<file path="config.mk">
export PLATFORM = ihp-sg13g2
export DESIGN_NAME = mips_mem_arbiter
export DESIGN_NICKNAME = d
export VERILOG_FILES = /design/src/rtl/mips_mem_arbiter_pkg.sv /design/src/rtl/mips_mem_arbiter_picker.sv /design/src/rtl/mips_mem_arbiter.sv
export SDC_FILE = /design/constraint.sdc
export NUM_CORES = 1
export LEC_CHECK = 0
export BUFFER_PORTS_ARGS = -buffer_cell sg13g2_buf_2
export CORE_ASPECT_RATIO = 0.5
export CORE_MARGIN = 25
export CORE_UTILIZATION = 47
export DETAILED_ROUTE_END_ITERATION = 12
export GPL_TIMING_DRIVEN = 0
export MAX_ROUTING_LAYER = Metal4
export PLACE_DENSITY_LB_ADDON = 0.05
export SLEW_MARGIN = 0
export SYNTH_ARGS = -nofsm -noshare
export SYNTH_HDL_FRONTEND = slang
export SYNTH_HIERARCHICAL = 1
export SYNTH_SLANG_ARGS = --single-unit
</file>
<file path="constraint.sdc">
create_clock -name clk -period 1.5 [get_ports clk]
set_clock_uncertainty 0.05 [all_clocks]
set_input_delay 0.3 -clock clk [delete_from_list [all_inputs] [get_ports clk]]
set_output_delay 0.3 -clock clk [all_outputs]
set_load 0.02 [all_outputs]
</file>
<file path="src/rtl/mips_mem_arbiter_pkg.sv">
// mips_mem_arbiter_pkg
//   Shared types for the instruction/data memory arbiter:
//   FSM state encoding, requester port IDs, counter width and the
//   word-alignment helper.
package mips_mem_arbiter_pkg;

  typedef enum logic [1:0] {
    S_MA_IDLE   = 2'd0,
    S_MA_ACCESS = 2'd1,
    S_MA_RESP   = 2'd2
  } ma_state_t;

  typedef enum logic {
    MA_PORT_FETCH = 1'b0,
    MA_PORT_DATA  = 1'b1
  } ma_port_t;

  // Latency counter width; MEM_LATENCY is limited to 1..15.
  localparam int MA_CNT_W = 4;

  function automatic logic is_misaligned(input logic [1:0] lsb);
    return lsb != 2'b00;
  endfunction

endpackage

</file>
<file path="src/rtl/mips_mem_arbiter_picker.sv">
// mips_mem_arbiter_picker
//   Winner select between the fetch and data requesters.
//   Build option MIPS_MEM_ARB_RR_EN:
//     defined   - round-robin; last_grant register (resets to data, so
//                 fetch wins the first tie), updated on every handshake
//     undefined - fixed priority, data over fetch, no state
// Ports:
//   clk, rst, fire   - clock, sync active-high reset, handshake strobe
//                      (present only in the round-robin build)
//   f_valid, d_valid - requester valids
//   grant_data       - 1 = data port wins, 0 = fetch port wins
module mips_mem_arbiter_picker (
`ifdef MIPS_MEM_ARB_RR_EN
  input  logic clk,
  input  logic rst,
  input  logic fire,
`endif
  input  logic f_valid,
  input  logic d_valid,
  output logic grant_data
);
  import mips_mem_arbiter_pkg::*;

`ifdef MIPS_MEM_ARB_RR_EN
  ma_port_t last_grant;

  always_ff @(posedge clk) begin
    if (rst) begin
      last_grant <= MA_PORT_DATA;
    end else if (fire) begin
      last_grant <= grant_data ? MA_PORT_DATA : MA_PORT_FETCH;
    end
  end

  always_comb begin
    grant_data = d_valid;
    // On a tie the port that was not granted last time wins.
    if (f_valid && d_valid) begin
      grant_data = (last_grant == MA_PORT_FETCH);
    end
  end
`else
  // Data wins whenever it is valid; fetch only gets the port when data is quiet.
  always_comb begin
    grant_data = d_valid;
  end
  logic unused_f_valid;
  assign unused_f_valid = f_valid;
`endif

endmodule

</file>
<file path="src/rtl/mips_mem_arbiter.sv">
// mips_mem_arbiter
//   Shares the single unified memory port between the multicycle core's
//   instruction-fetch and load/store requesters. One access is in flight
//   at a time; the address is held for MEM_LATENCY cycles and a one-cycle
//   response pulse is returned to the originating port. Misaligned
//   requests skip the memory cycle and respond with an error the next cycle.
//   Build option MIPS_MEM_ARB_RR_EN selects round-robin arbitration
//   (default: fixed priority, data over fetch).
// Parameters:
//   N           - address/data width
//   MEM_LATENCY - cycles from address presented to mem_rd_data valid (1..15)
// Ports:
//   clk, rst                  - clock, synchronous active-high reset
//   f_req_*  / f_resp_*       - fetch request handshake and response
//   d_req_*  / d_resp_*       - load/store request handshake and response
//   mem_addr, mem_wr_data,
//   mem_wr_ena, mem_rd_data   - unified memory port
module mips_mem_arbiter #(
  parameter int N           = 32,
  parameter int MEM_LATENCY = 1
) (
  input  logic         clk,
  input  logic         rst,
  input  logic         f_req_valid,
  output logic         f_req_ready,
  input  logic [N-1:0] f_req_addr,
  output logic         f_resp_valid,
  output logic [N-1:0] f_resp_data,
  output logic         f_resp_err,
  input  logic         d_req_valid,
  output logic         d_req_ready,
  input  logic [N-1:0] d_req_addr,
  input  logic         d_req_wr_ena,
  input  logic [N-1:0] d_req_wr_data,
  output logic         d_resp_valid,
  output logic [N-1:0] d_resp_data,
  output logic         d_resp_err,
  output logic [N-1:0] mem_addr,
  output logic [N-1:0] mem_wr_data,
  output logic         mem_wr_ena,
  input  logic [N-1:0] mem_rd_data
);
  import mips_mem_arbiter_pkg::*;

  localparam logic [MA_CNT_W-1:0] LAT_LOAD = MA_CNT_W'(MEM_LATENCY - 1);

  ma_state_t             state;
  logic [MA_CNT_W-1:0]   cnt;
  ma_port_t              port_q;
  logic                  wr_q;

  logic                  grant_data;
  logic                  idle;
  logic                  fire;
  logic [N-1:0]          sel_addr;
  logic                  sel_wr;
  logic                  sel_mis;

  assign idle = (state == S_MA_IDLE);

  // Ready is suppressed while rst is high so nothing is latched during reset.
  assign f_req_ready = !rst && idle && f_req_valid && !grant_data;
  assign d_req_ready = !rst && idle && d_req_valid &&  grant_data;
  assign fire        = f_req_ready || d_req_ready;

  assign sel_addr = grant_data ? d_req_addr : f_req_addr;
  assign sel_wr   = grant_data && d_req_wr_ena;   // fetch never writes
  assign sel_mis  = is_misaligned(sel_addr[1:0]);

  mips_mem_arbiter_picker u_picker (
`ifdef MIPS_MEM_ARB_RR_EN
    .clk        (clk),
    .rst        (rst),
    .fire       (fire),
`endif
    .f_valid    (f_req_valid),
    .d_valid    (d_req_valid),
    .grant_data (grant_data)
  );

  always_ff @(posedge clk) begin
    if (rst) begin
      state        <= S_MA_IDLE;
      cnt          <= '0;
      port_q       <= MA_PORT_FETCH;
      wr_q         <= 1'b0;
      mem_addr     <= '0;
      mem_wr_data  <= '0;
      mem_wr_ena   <= 1'b0;
      f_resp_valid <= 1'b0;
      d_resp_valid <= 1'b0;
      f_resp_err   <= 1'b0;
      d_resp_err   <= 1'b0;
    end else begin
      mem_wr_ena   <= 1'b0;
      f_resp_valid <= 1'b0;
      d_resp_valid <= 1'b0;
      f_resp_err   <= 1'b0;
      d_resp_err   <= 1'b0;
      case (state)
        S_MA_IDLE: begin
          if (fire) begin
            port_q <= grant_data ? MA_PORT_DATA : MA_PORT_FETCH;
            wr_q   <= sel_wr;
            if (sel_mis) begin
              // No memory cycle: mem_addr stays 0, straight to response.
              state        <= S_MA_RESP;
              f_resp_valid <= !grant_data;
              d_resp_valid <=  grant_data;
              f_resp_err   <= !grant_data;
              d_resp_err   <=  grant_data;
            end else begin
              state      <= S_MA_ACCESS;
              cnt        <= LAT_LOAD;
              mem_addr   <= sel_addr;
              mem_wr_ena <= sel_wr;
              if (sel_wr) begin
                mem_wr_data <= d_req_wr_data;
              end
            end
          end
        end
        S_MA_ACCESS: begin
          if (cnt == '0) begin
            state        <= S_MA_RESP;
            f_resp_valid <= (port_q == MA_PORT_FETCH);
            d_resp_valid <= (port_q == MA_PORT_DATA);
          end else begin
            cnt <= cnt - 1'b1;
          end
        end
        S_MA_RESP: begin
          state    <= S_MA_IDLE;
          mem_addr <= '0;
        end
        default: begin
          state <= S_MA_IDLE;
        end
      endcase
    end
  end

  // Read data is passed straight through in the response cycle; stores and
  // errors return 0.
  assign f_resp_data = (f_resp_valid && !f_resp_err) ? mem_rd_data : '0;
  assign d_resp_data = (d_resp_valid && !d_resp_err && !wr_q) ? mem_rd_data : '0;

endmodule

</file>
==> flow_summary.toml <==
[power]
p_sw_frac = 0.172
internal_power_mw = 4.73
combinationalPowerShare = 0.104
p_sw_mw = 0.985
p_leak_nw = 331
power_density_mw_per_mm2 = 453
ir_drop_mv = 17.2
power_frac_clock = 0.397
p_seq_frac = 0.499

[placement]
dpl_cell_area_mm2 = 0.0112
place.gp.congestion = 0.866
io_buffer_count = 266
dp.cells = 842
dpl.hpwl_um = 20800

[layout]
drive_above_1_share = 0.381
nNetsFinal = 1001
fillers = 641
syn_to_final_growth_pct = 58.4
final_area_mm2 = 0.0126
finalNonFillerCells = 869
antenna_cells = 0

[critical_path]
crit_fanout = 8
cp-endpoint = "d_resp_data[3]"
worstPathArrival_ns = 1.16
r2r_end = "mem_wr_data[18]"
end_kind = "output port"
critPathKind = "flop to output port"
critPathLaunch = "d_resp_valid"
required_ns = 1.15
r2r_slack_ns = 0.10
crit_path_start_kind = "flop"
ff2ff_path_depth = 8
timing.rr.start = "state[1]"

[clocking]
cts_tree = "built"
cts_made_buffers = 17
cts.sinks = 77
cts.htree.levels = 4
clkSlewWorstSetupHoldPaths_ns = 0.03
holdBufCountCts = 0
clock_latency_ns = 0.29
ctsLongestPathBuffers = 2
root_buffer = "buf_8"

[floorplanning]
die_h_um = 142
rows = 23
nWellTaps = 0
die_w_um = 234
coreArea_mm2 = 0.0159
pin_count = 268
dieArea_mm2 = 0.0333
start_util = 0.500

[yosys]
postSynthCellCount = 463
ys_types = 27
seq_area_frac_synth = 0.473
yosys_register_bits = 77
synth_common_cells = "dfrbpq_1 (77), nor2b_1 (70), nor3_1 (69)"
syn_area_per_cell_um2 = 17.2
ys_top_cells_by_area = "dfrbpq_1 (47%), mux2_1 (15%), nor2b_1 (8.0%)"
yosysWarnings = 4
synth_top_area_share = 0.473
netlist_area_mm2 = 0.00797
synth_top_area_cell = "dfrbpq_1"
synth_most_common_cell = "dfrbpq_1"
synth_ff_type = "dfrbpq_1"

[global_route]
grt_antenna_before_repair = 0
grt_max_degree = 17
grt_usage = 0.133
grt_pass1_wl_um = 34800
grt_overflow = 0
grt_pass1_vias = 4510

[sta]
setup_tns_ns = -0.0286
rsz0062_at_grt = "true"
post-route-period-util = 1.01
max_freq_ghz = 0.661
finalHoldViolations = 0
drv_fanout = 1
tightestPinTransition_ns = 0.257
slew_violations = 0
timing.slew.headroom = 0.898
setup-violations-final = 4
period_needed_ns = 1.51
fin_ws_ns = -0.0131

[run]
max-cap-violations = 0

[detailed_routing]
drc = 0
avgViaCountPerCell = 5.23
totalWireLength_um = 26600
wl_per_cell_um = 30.7
antenna_left = 0
vias = 4549
drt_iter0_drc = 427
drt-pass1-iter-count = 4

[min_path]
hold_path_class = "primary input to flop"
hold_depth = 3

[run_status]
status = "finished, violations left"
violations = "max-fanout violations, negative setup slack"
## kinds of logic (layout without fill, tap and decap cells)
| group | Yosys count | after routing | share of synthesized area |
|---|---|---|---|
| simple gates | 224 | 224 | 0.255 |
| flops | 77 | 77 | 0.473 |
| mux | 66 | 66 | 0.150 |
| buf+inv | 54 | 384 | 0.0705 |
| compound gates | 39 | 39 | 0.0464 |
| xor+xnor | 2 | 2 | 0.00364 |
| other cells | 1 | 77 | 0.000910 |
## metrics by stage
| step | setup slack, ns | hold slack [ns] | util | power [mW] |
|---|---|---|---|---|
| 3_5_place_dp | -0.561 | 0.221 | 0.703 | 3.42 |
| 5_1_grt | -0.0620 | 0.178 | 0.792 | 5.89 |
| 2_1_floorplan | 0.204 | 0.208 | - | 3.16 |
| 6_report | -0.0131 | 0.201 | 0.792 | 5.72 |
| 3_3_place_gp | -0.00388 | 0.216 | 0.686 | 3.39 |
| 4_1_cts | 0.00257 | 0.172 | 0.756 | 5.71 |
## area by class of cell
class	count	area (um^2)	area share
sequential	77	3770	0.299
multi-input combinational	331	3650	0.289
inverter	7	39.9	0.00316
timing repair buffer	310	3290	0.260
buffer	47	550	0.0435
clock inverter	3	16.3	0.00129
clock buffer	17	749	0.0593
tie	77	559	0.0442
## how the worst min path moves through the flow
stage,start,end
floorplan,cnt[3],cnt[3]
global placement,mem_addr[0],mem_addr[0]
detailed placement,mem_addr[1],mem_addr[1]
CTS,d_req_valid,d_resp_err
global route,d_req_wr_ena,wr_q
finish,d_req_valid,port_q
## cells in the final DEF, fill, tap and decap left out, types with 3 or more instances in the layout
cell,netlist,routed
buf_2,12,256
tiehi,1,77
dfrbpq_1,77,76
nor2b_1,70,69
nor3_1,69,67
and2_1,67,66
mux2_1,66,66
buf_1,28,52
buf_8,2,38
a21oi_1,33,33
buf_16,3,19
buf_4,2,9
inv_1,7,9
nor2_1,6,6
nor4_1,4,4
nor3_2,1,3
## state kept, by name, indices dropped and copies added (netlist names), 2 cells and up
register	flops
mem_addr	32
mem_wr_data	32
state	2
cnt	4
## what timing repair did
| item | 4_1_cts | 5_1_grt |
|---|---|---|
| setup endpoints to repair | 95 | 77 |
| setup buffers | 3 | 5 |
| gates resized for setup | 20 | 54 |
| pin swaps | 1 | 31 |
| gates cloned | 0 | 0 |
## worst max-delay path: stages, from the launching register on
cell	delay, ns
dfrbpq_2	0.19
inv_2	0.03
nor3_2	0.20
buf_2	0.15
buf_8	0.08
and2_1	0.12
buf_8	0.10
## power groups by stage
| stage | clock network (mW) | logic, mW | registers (mW) |
|---|---|---|---|
| after global placement | 0 | 0.513 | 2.87 |
| after floorplan | 0 | 0.266 | 2.90 |
| final | 2.27 | 0.592 | 2.85 |
| after detailed placement | 0 | 0.543 | 2.88 |
| after global routing | 2.40 | 0.641 | 2.85 |
| after CTS | 2.31 | 0.552 | 2.85 |
## layer usage
layer	up-vias	wire length (um)	track usage
Metal1	2343	-	-
Metal2	2059	13600	0.232
Metal3	147	12200	0.158
Metal4	0	856	0.000942
Metal5	-	0	-
Power figures use the tool's default switching activity.
